$ cat src/rtl/decoder_8b10b.sv
// Receive-side 8b/10b decoder: 5b/6b + 3b/4b table decode, running-disparity
// tracking, code/disparity error flags and a comma-driven sync state machine.
module decoder_8b10b #(
    parameter int unsigned ERR_LIM   = 4,
    parameter int unsigned ERR_CNT_W = 8
) (
    input  logic                 clk,
    input  logic                 rst,
    input  logic                 enb,
    input  logic [9:0]           entradas,
    output logic [7:0]           salidas,
    output logic                 K,
    output logic                 valido,
    output logic                 errCodigo,
    output logic                 errDisparidad,
    output logic                 rd,
    output logic                 sincronizado,
    output logic [ERR_CNT_W-1:0] cuentaErr
);
    localparam int unsigned CONS_W = 4;
    localparam logic [9:0] COMMA_N = 10'b0011111010;
    localparam logic [9:0] COMMA_P = 10'b1100000101;

    typedef enum logic {DESINC = 1'b0, SINC = 1'b1} state_t;

    state_t              state_q, state_d;
    logic [CONS_W-1:0]   cons_q, cons_d;
    logic [ERR_CNT_W-1:0] cnt_d;
    logic [7:0]          salidas_d;
    logic                k_d, valido_d, errc_d, errd_d, rd_d;

    logic [5:0] s6;
    logic [3:0] s4, c4;
    logic [4:0] x;
    logic [2:0] y4, ky;
    logic       v6, k28, v4, p7, a7, vk;
    logic       grp_lo, grp_hi, grp_k;
    logic       code_ok, dec_k;
    logic [7:0] dec_byte;
    logic [2:0] ones6, ones4;
    logic       e6, e4, rd1, rd2, disp_err;
    logic       comma, sym_err;

    assign s6    = entradas[9:4];
    assign s4    = entradas[3:0];
    assign ones6 = 3'($countones(s6));
    assign ones4 = 3'($countones(s4));
    assign comma = (entradas == COMMA_N) || (entradas == COMMA_P);
    // K28 neutral 3b/4b forms depend on the 6b polarity; fold the RD+ form onto RD-.
    assign c4    = (s6 == 6'b110000) ? ~s4 : s4;

    // 5b/6b decode, both polarities
    always_comb begin : dec6
        x   = 5'd0;
        v6  = 1'b1;
        k28 = 1'b0;
        case (s6)
            6'b100111, 6'b011000: x = 5'd0;
            6'b011101, 6'b100010: x = 5'd1;
            6'b101101, 6'b010010: x = 5'd2;
            6'b110001:            x = 5'd3;
            6'b110101, 6'b001010: x = 5'd4;
            6'b101001:            x = 5'd5;
            6'b011001:            x = 5'd6;
            6'b111000, 6'b000111: x = 5'd7;
            6'b111001, 6'b000110: x = 5'd8;
            6'b100101:            x = 5'd9;
            6'b010101:            x = 5'd10;
            6'b110100:            x = 5'd11;
            6'b001101:            x = 5'd12;
            6'b101100:            x = 5'd13;
            6'b011100:            x = 5'd14;
            6'b010111, 6'b101000: x = 5'd15;
            6'b011011, 6'b100100: x = 5'd16;
            6'b100011:            x = 5'd17;
            6'b010011:            x = 5'd18;
            6'b110010:            x = 5'd19;
            6'b001011:            x = 5'd20;
            6'b101010:            x = 5'd21;
            6'b011010:            x = 5'd22;
            6'b111010, 6'b000101: x = 5'd23;
            6'b110011, 6'b001100: x = 5'd24;
            6'b100110:            x = 5'd25;
            6'b010110:            x = 5'd26;
            6'b110110, 6'b001001: x = 5'd27;
            6'b001110:            x = 5'd28;
            6'b101110, 6'b010001: x = 5'd29;
            6'b011110, 6'b100001: x = 5'd30;
            6'b101011, 6'b010100: x = 5'd31;
            6'b001111, 6'b110000: begin x = 5'd28; k28 = 1'b1; end
            default:              v6 = 1'b0;
        endcase
    end

    // 3b/4b decode for data symbols
    always_comb begin : dec4
        y4 = 3'd0;
        v4 = 1'b1;
        p7 = 1'b0;
        a7 = 1'b0;
        case (s4)
            4'b1011, 4'b0100: y4 = 3'd0;
            4'b1001:          y4 = 3'd1;
            4'b0101:          y4 = 3'd2;
            4'b1100, 4'b0011: y4 = 3'd3;
            4'b1101, 4'b0010: y4 = 3'd4;
            4'b1010:          y4 = 3'd5;
            4'b0110:          y4 = 3'd6;
            4'b1110, 4'b0001: begin y4 = 3'd7; p7 = 1'b1; end
            4'b0111, 4'b1000: begin y4 = 3'd7; a7 = 1'b1; end
            default:          v4 = 1'b0;
        endcase
    end

    // 3b/4b decode following a K28 6b sub-block
    always_comb begin : deck
        ky = 3'd0;
        vk = 1'b1;
        case (c4)
            4'b0100, 4'b1011: ky = 3'd0;
            4'b1001:          ky = 3'd1;
            4'b0101:          ky = 3'd2;
            4'b0011, 4'b1100: ky = 3'd3;
            4'b0010, 4'b1101: ky = 3'd4;
            4'b1010:          ky = 3'd5;
            4'b0110:          ky = 3'd6;
            4'b1000, 4'b0111: ky = 3'd7;
            default:          vk = 1'b0;
        endcase
    end

    // Pair legality: A7/P7 choice is tied to the 6b group, A7 on x=23/27/29/30 means K
    always_comb begin : pairing
        grp_lo   = (x == 5'd17) || (x == 5'd18) || (x == 5'd20);
        grp_hi   = (x == 5'd11) || (x == 5'd13) || (x == 5'd14);
        grp_k    = (x == 5'd23) || (x == 5'd27) || (x == 5'd29) || (x == 5'd30);
        code_ok  = 1'b0;
        dec_byte = 8'h00;
        dec_k    = 1'b0;
        if (k28) begin
            code_ok  = vk;
            dec_byte = {ky, 5'd28};
            dec_k    = 1'b1;
        end else if (v6 && v4) begin
            if (p7) begin
                code_ok = grp_lo ? (s4 == 4'b0001) : (grp_hi ? (s4 == 4'b1110) : 1'b1);
            end else if (a7) begin
                code_ok = grp_lo ? (s4 == 4'b0111) : (grp_hi ? (s4 == 4'b1000) : grp_k);
            end else begin
                code_ok = 1'b1;
            end
            dec_byte = {y4, x};
            dec_k    = a7 && grp_k;
        end
        if (!code_ok) begin
            dec_byte = 8'h00;
            dec_k    = 1'b0;
        end
    end

    // Per-sub-block running disparity; sub-blocks beyond +/-2 leave rd alone
    always_comb begin : disparity
        e6  = 1'b0;
        rd1 = rd;
        if (ones6 == 3'd4)          begin e6 = rd;  rd1 = 1'b1; end
        else if (ones6 == 3'd2)     begin e6 = ~rd; rd1 = 1'b0; end
        else if (s6 == 6'b111000)   begin e6 = rd;  rd1 = 1'b0; end
        else if (s6 == 6'b000111)   begin e6 = ~rd; rd1 = 1'b1; end
        e4  = 1'b0;
        rd2 = rd1;
        if (ones4 == 3'd3)          begin e4 = rd1;  rd2 = 1'b1; end
        else if (ones4 == 3'd1)     begin e4 = ~rd1; rd2 = 1'b0; end
        else if (s4 == 4'b1100)     begin e4 = rd1;  rd2 = 1'b0; end
        else if (s4 == 4'b0011)     begin e4 = ~rd1; rd2 = 1'b1; end
        disp_err = e6 | e4;
    end

    // Sync FSM and next values of all output registers
    always_comb begin : fsm
        state_d   = state_q;
        cons_d    = cons_q;
        cnt_d     = cuentaErr;
        salidas_d = salidas;
        k_d       = K;
        rd_d      = rd;
        valido_d  = 1'b0;
        errc_d    = 1'b0;
        errd_d    = 1'b0;
        sym_err   = 1'b0;
        if (enb) begin
            salidas_d = dec_byte;
            k_d       = dec_k;
            errc_d    = ~code_ok;
            errd_d    = disp_err;
            sym_err   = ~code_ok | disp_err;
            if (code_ok) rd_d = rd2;
            case (state_q)
                DESINC: begin
                    if (comma) begin
                        state_d  = SINC;
                        cons_d   = '0;
                        valido_d = 1'b1;
                        errd_d   = 1'b0;
                    end
                end
                SINC: begin
                    valido_d = 1'b1;
                    if (sym_err) begin
                        if (cuentaErr != '1) cnt_d = cuentaErr + ERR_CNT_W'(1);
                        if ((cons_q + CONS_W'(1)) == CONS_W'(ERR_LIM)) begin
                            state_d  = DESINC;
                            valido_d = 1'b0;
                            cons_d   = '0;
                        end else begin
                            cons_d = cons_q + CONS_W'(1);
                        end
                    end else begin
                        cons_d = '0;
                    end
                end
                default: state_d = DESINC;
            endcase
        end
    end

    always_ff @(posedge clk) begin
        if (rst) begin
            state_q       <= DESINC;
            cons_q        <= '0;
            cuentaErr     <= '0;
            salidas       <= 8'h00;
            K             <= 1'b0;
            valido        <= 1'b0;
            errCodigo     <= 1'b0;
            errDisparidad <= 1'b0;
            rd            <= 1'b0;
            sincronizado  <= 1'b0;
        end else begin
            state_q       <= state_d;
            cons_q        <= cons_d;
            cuentaErr     <= cnt_d;
            salidas       <= salidas_d;
            K             <= k_d;
            valido        <= valido_d;
            errCodigo     <= errc_d;
            errDisparidad <= errd_d;
            rd            <= rd_d;
            sincronizado  <= (state_d == SINC);
        end
    end
endmodule

$ cat config.mk
export PLATFORM = asap7
export DESIGN_NAME = decoder_8b10b
export DESIGN_NICKNAME = d
export VERILOG_FILES = /design/src/rtl/decoder_8b10b.sv
export SDC_FILE = /design/constraint.sdc
export NUM_CORES = 1
export LEC_CHECK = 0
export BUFFER_PORTS_ARGS = -buffer_cell BUFx2_ASAP7_75t_R
export CAP_MARGIN = 15
export CORE_ASPECT_RATIO = 0.8
export CORE_MARGIN = 2.5
export CORE_UTILIZATION = 50
export CORNER = TC
export CTS_CLUSTER_DIAMETER = 8
export CTS_CLUSTER_SIZE = 24
export DETAILED_ROUTE_END_ITERATION = 10
export GPL_TIMING_DRIVEN = 0
export PLACE_DENSITY = 0.71
export SETUP_SLACK_MARGIN = 40.0
export SLEW_MARGIN = 20
export SYNTH_ARGS = -nofsm -noshare
export SYNTH_HDL_FRONTEND = slang
export SYNTH_SLANG_ARGS = --single-unit
$ cat constraint.sdc
# times in ps, capacitances in fF
create_clock -name clk -period 570 [get_ports clk]
set_input_delay 0 -clock clk [delete_from_list [all_inputs] [get_ports clk]]
set_output_delay 0 -clock clk [all_outputs]
set_load 1 [all_outputs]
-- Word level (Yosys, flattened, before mapping)
Index checks and enable logic that the tools add are counted.
- input bits: 13
- output and inout bits: 22
- logic and storage cells: 210
- register bits: 26
- muxes and demuxes: 50
- reductions and logical operators: 40
- equal/unequal tests: 93
- bitwise operators: 8
- add/sub/neg operators: 10
- operators by type and width (kind ; number):
    $pmux W5 S31 ; 1
    $eq A6 B6 Y1 const B ; 24
    $eq A6 B5 Y1 const B ; 14
    $eq A4 B4 Y1 const B ; 13
    $reduce_or A48 Y1 ; 1
    $reduce_or A2 Y1 ; 22
    $eq A6 B4 Y1 const B ; 7
    $pmux W3 S7 ; 2
    $mux W1 ; 38
    $eq A4 B3 Y1 const B ; 9
    $eq A5 B5 Y1 const B ; 7
    $mux W8 ; 3
    $eq A6 B3 Y1 const B ; 3
    $eq A4 B2 Y1 const B ; 4
    $mux W4 ; 4
    $eq A5 B4 Y1 const B ; 3
    $reduce_or A14 Y1 ; 1
    $reduce_or A12 Y1 ; 1
    $add A1 B1 Y2 ; 5
    $eq A10 B10 Y1 const B ; 1
    $eq A10 B8 Y1 const B ; 1
    $add A8 B1 Y8 const B ; 1
    $logic_or A1 B1 Y1 ; 8
    $ne A8 B8 Y1 const B ; 1
    18 further kinds ; 27

-- Logic depth before layout (Yosys ltp)
Gate-level depths: netlist (run 1).
- depth in word-level cells: 17
- mapped depth: 14
- gate-level depth less buffers: 12

-- Worst setup path after synthesis (run 1)
Ideal clock, no wire load.
- path kind: input -> register
- from: input entradas[5]
- to: register cuentaErr[5]
- required time: 549.8 ps
- buffers on the path: 1
- arrival time: 449.4 ps
- stages on the path: 13
- path slack: 100.5 ps
- cells stage by stage: FAx1 > FAx1 > NAND2x1 > FAx1 > INVx1 > NOR3x1 > AO221x1 > AND2x2 > AO221x1 > AO32x2 > BUFx6f > NAND2x1 > AND3x2
- cells in the longest elaborated chain, start to end: 16
- elaborated cells on any way between the ends: 130
- ends and longest elaborated chain (element ; RTL line ; source):
    start, declared ; 10 ; input logic [9:0] entradas,
    $eq A6 B6 Y1, or another cell as far along ; 50, 57 ;
    $reduce_or A3 Y1 (no source line), or another cell as far along ; - ;
    $pmux W5 S31 ; 57 ; case (s6)
    $eq A5 B5 Y1 ; 136 ; grp_k = (x == 5'd23) || (x == 5'd27) || (x == 5'd29) || (x == 5'd30);
    $logic_or A1 B1 Y1 (3 in a row) ; 136 ;
    $mux W1 (2 in a row) ; 148 ; code_ok = grp_lo ? (s4 == 4'b0111) : (grp_hi ? (s4 == 4'b1000) : grp_k);
    $mux W1 ; 147 ; end else if (a7) begin
    $mux W1 ; 145 ; if (p7) begin
    $mux W1 ; 144 ; end else if (v6 && v4) begin
    $mux W1 ; 140 ; if (k28) begin
    $not A1 Y1 ; 195 ; sym_err = ~code_ok | disp_err;
    $or A1 B1 Y1 * ; 195 ;
    $reduce_and A4 Y1 (no source line) * ; - ;
    end signal, assigned ; 241 ; cuentaErr <= cnt_d;
    end, declared ; 18 ; output logic [ERR_CNT_W-1:0] cuentaErr
Every way passes the cells marked *; elsewhere a longest branch is shown, timed or not.
A chain may end at the register's enable or synchronous reset.

-- Final worst setup path (run 1)
- from: input entradas[8]
- to: register cuentaErr[5]
Same word-level chain as after synthesis.

==> results.json, run 1 <==
{
  "outcome": "finished, final reports clean",
  "m2Wirelength_um": 374,
  "design.core.area_um2": 78.64,
  "diodes": 0,
  "endpoint_kind": "flip-flop",
  "p_leak_uw": 0.03864,
  "boundaryPins": 35,
  "synth_nets": 394,
  "worstPathMaxFanout": 10,
  "hold_path_class": "in2reg",
  "rsz0062_at_grt": "no",
  "ant_nets": 0,
  "yosys-top-cells-area": "DFFHQNx1 19%, AO21x1 9.0%, OA21x2 5.7%, OA211x2 5.7%, NOR2x1 5.1%",
  "drive_above_1_share_pct": 38.31,
  "finalCriticalPeriod_ps": 478.4,
  "p_per_area_mw_per_mm2": 3147,
  "cts_tree": "built",
  "fillCellCount": 461,
  "clockRootBuffer": "BUFx2",
  "min_path_cells": 5,
  "clock_sinks": 26,
  "grt_remaining_overflow": 0,
  "cpLargestDelayFamily": "buffers and inverters",
  "io_buffers": 30,
  "cts-resized-gates": 0,
  "synth_seq_cells": 26,
  "start_util_pct": 51.95,
  "critPathRequiredTime_ps": 610,
  "synth_top_flop_cell": "DFFHQNx1",
  "ys_seq_area_share_pct": 18.56,
  "critical-path-max-stage-delay_ps": 74,
  "period_share_pct": 83.94,
  "maxCapViolCount": 0,
  "die_h_um": 13.09,
  "worst-path-stages": 15,
  "max_freq_mhz": 2090,
  "yosysUniqueCellTypes": 43,
  "wl_m4_um": 87,
  "grt_max_degree": 16,
  "worstMarginPinSlew_ps": 73.03,
  "yosys-top-cells-count": "47 x INVx1, 42 x AO21x1, 28 x BUFx2, 26 x DFFHQNx1, 24 x NOR2x1",
  "setup-violations-final": 0,
  "dieArea_um2": 197.7,
  "place.gp.congestion": 0.5682,
  "m3WireLength_um": 415,
  "routed_wl_um": 911,
  "via_per_inst": 7.575,
  "synthToLayoutAreaGrowth_pct": 10.74,
  "vias": 3583,
  "post-cts-setup-buffers": 0,
  "clkTransAtPathRegs_ps": 44,
  "yosys_warnings": 1,
  "rows": 29,
  "cts_buffer_depth": 2,
  "start_kind": "input pin",
  "netlist_area_um2": 40.85,
  "synth_area_leader_cell": "DFFHQNx1",
  "cp_cell_sequence": "BUFx2 -> INVx1 -> BUFx2 -> FAx1 -> NAND2x1 -> FAx1 -> INVx1 -> NOR3x1 -> AO221x1 -> AND2x2 -> AO221x1 -> AO32x2 -> BUFx6f -> NAND2x1 -> AND3x2",
  "synth_top_area_share_pct": 18.56,
  "tns_ps": 0,
  "drt_pass1_iterations": 4,
  "grt_pass1_vias": 3049,
  "async_reset_ff_share_pct": 0,
  "synthCells": 378,
  "path_buf_inv": 5,
  "insertion_delay_ps": 53,
  "slew_headroom_pct": 77.18,
  "postSynthAreaPerCell_um2": 0.1081,
  "slew_violations": 0,
  "htree_levels": 1,
  "holdWs_ps": 2.767,
  "dieWidth_um": 15.11,
  "grt_pass1_wl_mm": 1.447,
  "dp_hpwl_um": 713.5,
  "finalHoldViolations": 0,
  "ir_drop_mv": 1.746,
  "skew_ps": 6.599,
  "slowest_stage": "FAx1",
  "crit_type": "in2reg",
  "drc": 0,
  "drt_iter0_drc": 106,
  "routedWlPerCell_um": 1.926,
  "nNetsFinal": 432,
  "yosysMostFrequentCell": "INVx1",
  "numCtsBuffers": 3,
  "reg2reg_depth": 9,
  "track_usage_pct": 5.362,
  "cp_data_arrival_time_ps": 519
}
-- per-layer routing --
metal  vias up  track usage (%)  part of all wire [%]
M7           -                0                     0
M6           0                0                     0
M5           0            1.311                   3.7
M4          30            1.009                   9.5
M3         238            10.07                    46
M2        1903            13.42                    41
M1        1412                -                     -
-- placed cells by master (no fill, tap or decap), types with 2 or more instances in the layout --
master,count
BUFx3,2
AND5x1,2
BUFx6f,3
AO22x1,3
OA21x2,23
AO32x1,10
AOI21x1,7
XOR2x2,6
INVx2,2
NAND2x1,22
AO21x1,42
NOR3x1,2
BUFx2,64
OR3x1,9
OAI21x1,2
AND4x1,13
AND3x1,20
OR4x1,5
AND3x2,4
DFFHQNx1,26
AO221x1,8
MAJx2,2
AOI211x1,3
AOI221x1,2
OAI22x1,2
OR2x2,8
OR5x1,3
FAx1,3
INVx1,47
NOR2x1,24
OA211x2,20
AND2x2,14
-- per-stage QoR --
step           total power (µW)  util, %  instance area [µm²]  std cells  worst slack [ps]
2_1_floorplan             111.7        -                40.85        378             100.5
3_5_place_dp              121.1    56.88                44.73        466             32.54
4_1_cts                   142.8    57.53                45.24        473             93.37
3_3_place_gp              120.5    56.88                44.73        466             35.21
5_1_grt                   147.0    57.53                45.24        473             76.32
6_report                  142.4    57.53                45.24        473             91.56
-- registers in the layout (all words and copies together) (netlist names) --
register	count
cuentaErr	8
salidas	8
cons_q	4
K	1
errCodigo	1
errDisparidad	1
rd	1
state_q	1
valido	1
-- cell type report --
cell class / count / area [µm²] / area share, %
Clock inverter: 1 / 0.07290 / 0.1611
Tap cell: 58 / 1.691 / 3.738
Timing Repair Buffer: 33 / 2.406 / 5.317
Clock buffer: 3 / 0.2187 / 0.4834
Inverter: 49 / 2.172 / 4.802
Multi-Input combinational cell: 269 / 28.33 / 62.62
Buffer: 34 / 2.770 / 6.123
Sequential cell: 26 / 7.582 / 16.76
-- worst paths after layout --
| check | startpoint | endpoint | slack, ps |
|---|---|---|---|
| worst min register to register | K | K | 71 |
| worst max-delay path | entradas[8] | cuentaErr[5] | 92 |
| worst min-delay path | rst | salidas[0] | 3 |
| worst max register to register | cuentaErr[0] | cuentaErr[5] | 232 |
-- worst min-delay path, delay by kind of cell --
kind          cells  cell delay (ps)
simple gates      1               10
buf+inv           4               66
-- power by group --
group          switching, µW  internal (µW)  total, µW
registers              0.779           55.6       56.4
logic                   33.4           29.2       62.6
clock network           17.1           6.25       23.3
-- cells by family (layout without fill, tap and decap cells) --
family | count (synthesis) | in the layout | synth area share [%]
compound gates | 129 | 129 | 35.26
xor+xnor | 7 | 7 | 2.748
fa+ha+maj | 5 | 5 | 2.141
buf+inv | 83 | 120 | 12.10
flops | 26 | 26 | 18.56
simple gates | 128 | 128 | 29.19
-- timing repair --
action / in CTS / in global routing
endpoints found under the hold margin: 3 / 0
endpoints found under the setup margin: 0 / 0
hold buffers: 3 / 0
Power figures use the tool's default switching activity.
==> run 2: changes to the inputs <==
clock period = 460 ps   (was 570 ps; I/O delays follow)
==> run 2 against run 1 <==
Non-clock buffer count up 6. Power up 29%. Sequential share of layout area down 0.48 points. Hold slack better by 0.91 ps. Largest cell class unchanged. Largest power group unchanged.
==> results.json, run 2 (synthesized netlist as in run 1, its figures left out) <==
{
  "fillCellCount": 450,
  "start_kind": "input pin",
  "m3WireLength_um": 420,
  "drive_above_1_share_pct": 40.14,
  "grt_pass1_wl_mm": 1.509,
  "routedWlPerCell_um": 1.923,
  "min_from": "rst",
  "finalWorstSetupSlack_ps": 33.47,
  "p_per_area_mw_per_mm2": 3949,
  "grt_pass1_vias": 3205,
  "slew_headroom_pct": 78.62,
  "outcome": "finished, final reports clean",
  "cts_buffer_depth": 2,
  "p_leak_uw": 0.04082,
  "reg2reg_from": "cuentaErr[0]",
  "worstMarginPinSlew_ps": 68.41,
  "design.core.area_um2": 78.64,
  "grt_remaining_overflow": 0,
  "multiInputGateArea_um2": 28.56,
  "grt_max_degree": 16,
  "dieArea_um2": 197.7,
  "place.gp.congestion": 0.5642,
  "numCtsBuffers": 3,
  "worstPathMaxFanout": 5,
  "insertion_delay_ps": 53,
  "clock_sinks": 26,
  "rsz0062_at_grt": "yes",
  "drc": 0,
  "rows": 29,
  "boundaryPins": 35,
  "crit_start": "entradas[7]",
  "start_util_pct": 51.95,
  "layout_common_cells": "60 x BUFx2, 46 x INVx1, 42 x AO21x1",
  "drt_pass1_iterations": 6,
  "endpoint_kind": "flip-flop",
  "die_h_um": 13.09,
  "synthToLayoutAreaGrowth_pct": 13.99,
  "dp_cells": 466,
  "track_usage_pct": 5.534,
  "final_cell_area_um2": 46.57,
  "routed_wl_um": 921,
  "htree_levels": 1,
  "nNetsFinal": 438,
  "m2Wirelength_um": 382,
  "crit_type": "in2reg",
  "diodes": 0,
  "cts_tree": "built",
  "setup-violations-final": 0,
  "skew_ps": 5.773,
  "clkTransAtPathRegs_ps": 44,
  "instances_no_fill": 479,
  "post-place-ws_ps": -81.91,
  "dieWidth_um": 15.11,
  "layout_commonest_cell": "BUFx2",
  "regArea_um2": 7.582,
  "slew_violations": 0,
  "finalCriticalPeriod_ps": 426.5,
  "vias": 3548,
  "wl_m4_um": 85,
  "critPathRequiredTime_ps": 500,
  "io_buffers": 30,
  "ir_drop_mv": 1.752,
  "clockRootBuffer": "BUFx2",
  "reg_top3": "cuentaErr x8, salidas x8, cons_q x4",
  "period_share_pct": 92.72,
  "max_freq_mhz": 2345,
  "via_per_inst": 7.407,
  "drt_iter0_drc": 94,
  "maxCapViolCount": 0,
  "postPlaceCellArea_um2": 44.79,
  "hold_path_class": "in2reg",
  "ant_nets": 0,
  "dp_hpwl_um": 715.2,
  "finalHoldViolations": 0,
  "cp_data_arrival_time_ps": 467
}
==> run 2: per-stage QoR <==
stage	power [µW]	TNS [ps]	utilization (%)	hold slack, ps
after global routing	191.0	0	59.21	4.412
after floorplan	138.4	-35.52	-	-2.836
after detailed placement	150.1	-822.5	56.95	19.50
after global placement	149.4	-693.3	56.95	18.94
final	183.9	0	59.21	3.679
after CTS	184.6	0	59.21	2.236
==> run 2: per-layer routing <==
| layer | GRT usage, % | vias up | part of all wire, % |
|---|---|---|---|
| M7 | 0 | - | 0 |
| M6 | 0 | 0 | 0 |
| M5 | 1.207 | 0 | 3.6 |
| M4 | 1.009 | 34 | 9.2 |
| M3 | 10.43 | 216 | 46 |
| M2 | 13.96 | 1873 | 41 |
| M1 | - | 1425 | - |
==> run 2: report_power, final <==
part           switching [µW]  total [µW]  leakage (µW)  internal, µW
Sequential              0.985        69.9       0.00574          69.0
Clock                    20.8        28.6      0.000281          7.74
Combinational            42.9        85.4        0.0348          42.4
Total                    64.7         184        0.0408           119
==> run 2: path summary, 6_finish.rpt <==
check | cells past startpoint | endpoint | slack [ps]
setup / recovery | 15 | cuentaErr[5] | 33
hold / removal | 5 | salidas[0] | 4
setup reg to reg | 9 | cuentaErr[5] | 128
hold reg to reg | 2 | cuentaErr[7] | 71
==> run 2: layout make-up <==
type | count | area share (%)
Multi-Input combinational cell | 269 | 61.33
Clock inverter | 1 | 0.1565
Tap cell | 58 | 3.632
Inverter | 49 | 4.696
Buffer | 34 | 6.043
Sequential cell | 26 | 16.28
Clock buffer | 3 | 0.4696
Timing Repair Buffer | 39 | 7.389
==> run 2: repair_timing <==
action	4_1_cts	5_1_grt
pin swaps	7	3
hold endpoints to repair	3	0
setup buffers	5	0
cloned	1	0
setup endpoints to repair	14	13
hold buffers	3	0
gates resized for setup	19	0
==> run 2: worst max-delay path, cell delays in order <==
cell and delay, ps:
BUFx12f 13, FAx1 56, FAx1 50, BUFx3 28, NAND2x2 11, FAx1 53, INVx1 21, NOR3x1 17
AO221x1 41, AND2x4 22, AO221x1 36, AO32x2 47, BUFx6f 27, NAND2x2 12, AND3x2 29
==> run 3: changes to the inputs <==
PLACE_DENSITY = 0.76   (was 0.71)
==> run 3 against run 2 <==
First-iteration DRC count grew 22%. Sequential cell count is the same. Core utilization grew 0.50 points. Combinational power shrank 0.8%. Critical path depth is the same. Non-clock buffer count grew 4. Sequential share of layout area shrank 0.14 points. Worst setup slack lost 19 ps. Register-to-register slack lost 9 ps. Largest power group unchanged.
==> results.json, run 3 (synthesized netlist as in run 1, its figures left out) <==
{
  "outcome": "finished, final reports clean",
  "reg2reg_depth": 9,
  "setup-violations-final": 0,
  "grt_pass1_wl_mm": 1.458,
  "drc": 0,
  "slowest_stage": "FAx1",
  "drt_pass1_iterations": 4,
  "holdPathEnd": "salidas[0]",
  "clkTransAtPathRegs_ps": 44,
  "grt_remaining_overflow": 0,
  "crit_type": "in2reg",
  "hold_path_class": "in2reg",
  "dp_hpwl_um": 702.1,
  "die_h_um": 13.09,
  "finalHoldViolations": 0,
  "grt_pass1_vias": 3071,
  "period_share_pct": 96.87,
  "skew_ps": 6.815,
  "insertion_delay_ps": 54,
  "htree_levels": 1,
  "critical-path-max-stage-delay_ps": 65,
  "rrSetupSlack_ps": 119,
  "clockRootBuffer": "BUFx2",
  "fillCellCount": 435,
  "slew_violations": 0,
  "p_per_area_mw_per_mm2": 3906,
  "worstMarginPinSlew_ps": 71.71,
  "reg2reg_from": "cuentaErr[0]",
  "dieArea_um2": 197.7,
  "rows": 29,
  "start_kind": "input pin",
  "finalWorstSetupSlack_ps": 14.40,
  "critPathRequiredTime_ps": 500,
  "reg_top3": "cuentaErr x8, salidas x8, cons_q x4",
  "via_per_inst": 7.416,
  "io_buffers": 30,
  "design.core.area_um2": 78.64,
  "drt_iter0_drc": 115,
  "layout_commonest_cell": "BUFx2",
  "cts_tree": "built",
  "track_usage_pct": 5.376,
  "post-place-ws_ps": -79.67,
  "numCtsBuffers": 3,
  "rsz0062_at_grt": "yes",
  "cp_data_arrival_time_ps": 485,
  "cts_buffer_depth": 2,
  "boundaryPins": 35,
  "m3WireLength_um": 428,
  "wl_m4_um": 94,
  "grt_max_degree": 16,
  "max_freq_mhz": 2244,
  "m2Wirelength_um": 364,
  "finalCriticalPeriod_ps": 445.6,
  "dieWidth_um": 15.11,
  "start_util_pct": 51.95,
  "place.gp.congestion": 0.5695,
  "endpoint_kind": "flip-flop",
  "min_from": "rst",
  "routedWlPerCell_um": 1.896,
  "drive_above_1_share_pct": 40.94,
  "nNetsFinal": 442,
  "layout_common_cells": "61 x BUFx2, 46 x INVx1, 42 x AO21x1",
  "clock_sinks": 26,
  "r2r_end": "cuentaErr[5]",
  "p_leak_uw": 0.04143,
  "maxCapViolCount": 0,
  "min_path_cells": 5,
  "cp_cell_sequence": "BUFx12f -> FAx1 -> FAx1 -> BUFx3 -> NAND2x2 -> FAx1 -> INVx1 -> NOR3x1 -> AO221x1 -> AND2x2 -> AO221x1 -> AO32x2 -> BUFx6f -> NAND2x2 -> AND3x2",
  "routed_wl_um": 916,
  "final_cell_area_um2": 46.96,
  "ir_drop_mv": 1.793,
  "ant_nets": 0,
  "cp_common_cell": "FAx1",
  "vias": 3582,
  "synthToLayoutAreaGrowth_pct": 14.95,
  "slew_headroom_pct": 77.59,
  "diodes": 0,
  "postPlaceCellArea_um2": 44.79,
  "worstPathMaxFanout": 5
}
-- run 3: cell count changes in the layout (fill, tap and decap cells not counted), sizes merged --
| cell | delta |
|---|---|
| BUF | +4 |
-- run 3: worst max path at each step --
| stage | start | to | cells past startpoint |
|---|---|---|---|
| 6_report | entradas[7] | cuentaErr[5] | 15 |
| 5_1_grt | entradas[7] | cuentaErr[0] | 15 |
| 4_1_cts | entradas[7] | cuentaErr[0] | 14 |
| 3_5_place_dp | entradas[8] | cuentaErr[2] | 15 |
| 3_3_place_gp | entradas[8] | cuentaErr[3] | 15 |
| 2_1_floorplan | entradas[5] | cuentaErr[2] | 13 |
-- run 3: worst max-delay path: cells and delay by family --
| kind | cells | cell delay [ps] |
|---|---|---|
| simple gates | 5 | 95 |
| fa+ha+maj | 3 | 176 |
| compound gates | 3 | 121 |
| buf+inv | 4 | 89 |
-- run 3: layout make-up --
| type | instances | area (µm²) | share of cell area (%) |
|---|---|---|---|
| Buffer | 34 | 2.814 | 5.992 |
| Clock buffer | 3 | 0.2187 | 0.4657 |
| Clock inverter | 1 | 0.07290 | 0.1552 |
| Inverter | 49 | 2.187 | 4.657 |
| Multi-Input combinational cell | 269 | 28.56 | 60.82 |
| Sequential cell | 26 | 7.582 | 16.14 |
| Tap cell | 58 | 1.691 | 3.601 |
| Timing Repair Buffer | 43 | 3.835 | 8.165 |
-- run 3: per-stage QoR --
stage          hold slack, ps  instances  utilization [%]  total power, µW  setup TNS, ps
2_1_floorplan          -2.836        378                -            138.4         -35.52
3_3_place_gp            19.13        466            56.95            149.0         -667.8
3_5_place_dp            18.59        466            56.95            149.7         -783.7
4_1_cts                 1.990        481            59.20            181.4              0
5_1_grt                 2.218        483            59.71            189.5         -11.97
6_report                2.669        483            59.71            183.5              0
-- run 3: what timing repair did --
action | in CTS | in global routing
gates cloned | 1 | 0
endpoints found under the hold margin | 3 | 0
hold buffers | 3 | 0
setup buffers | 7 | 2
setup endpoints to repair | 14 | 15
pin swaps | 11 | 10
gates resized for setup | 15 | 3
-- run 3: per-layer routing --
layer	part of all wire, %	global-route usage, %	up-vias
M4	10	1.207	29
M3	47	10.29	235
M2	40	13.26	1886
M5	3.3	1.082	0
M6	0	0	0
M7	0	0	-
M1	-	-	1432
-- run 3: power breakdown --
| part | total (µW) | internal, µW | switching [µW] |
|---|---|---|---|
| logic | 84.7 | 42.2 | 42.5 |
| clock network | 28.9 | 7.74 | 21.1 |
| registers | 69.9 | 69.0 | 0.931 |
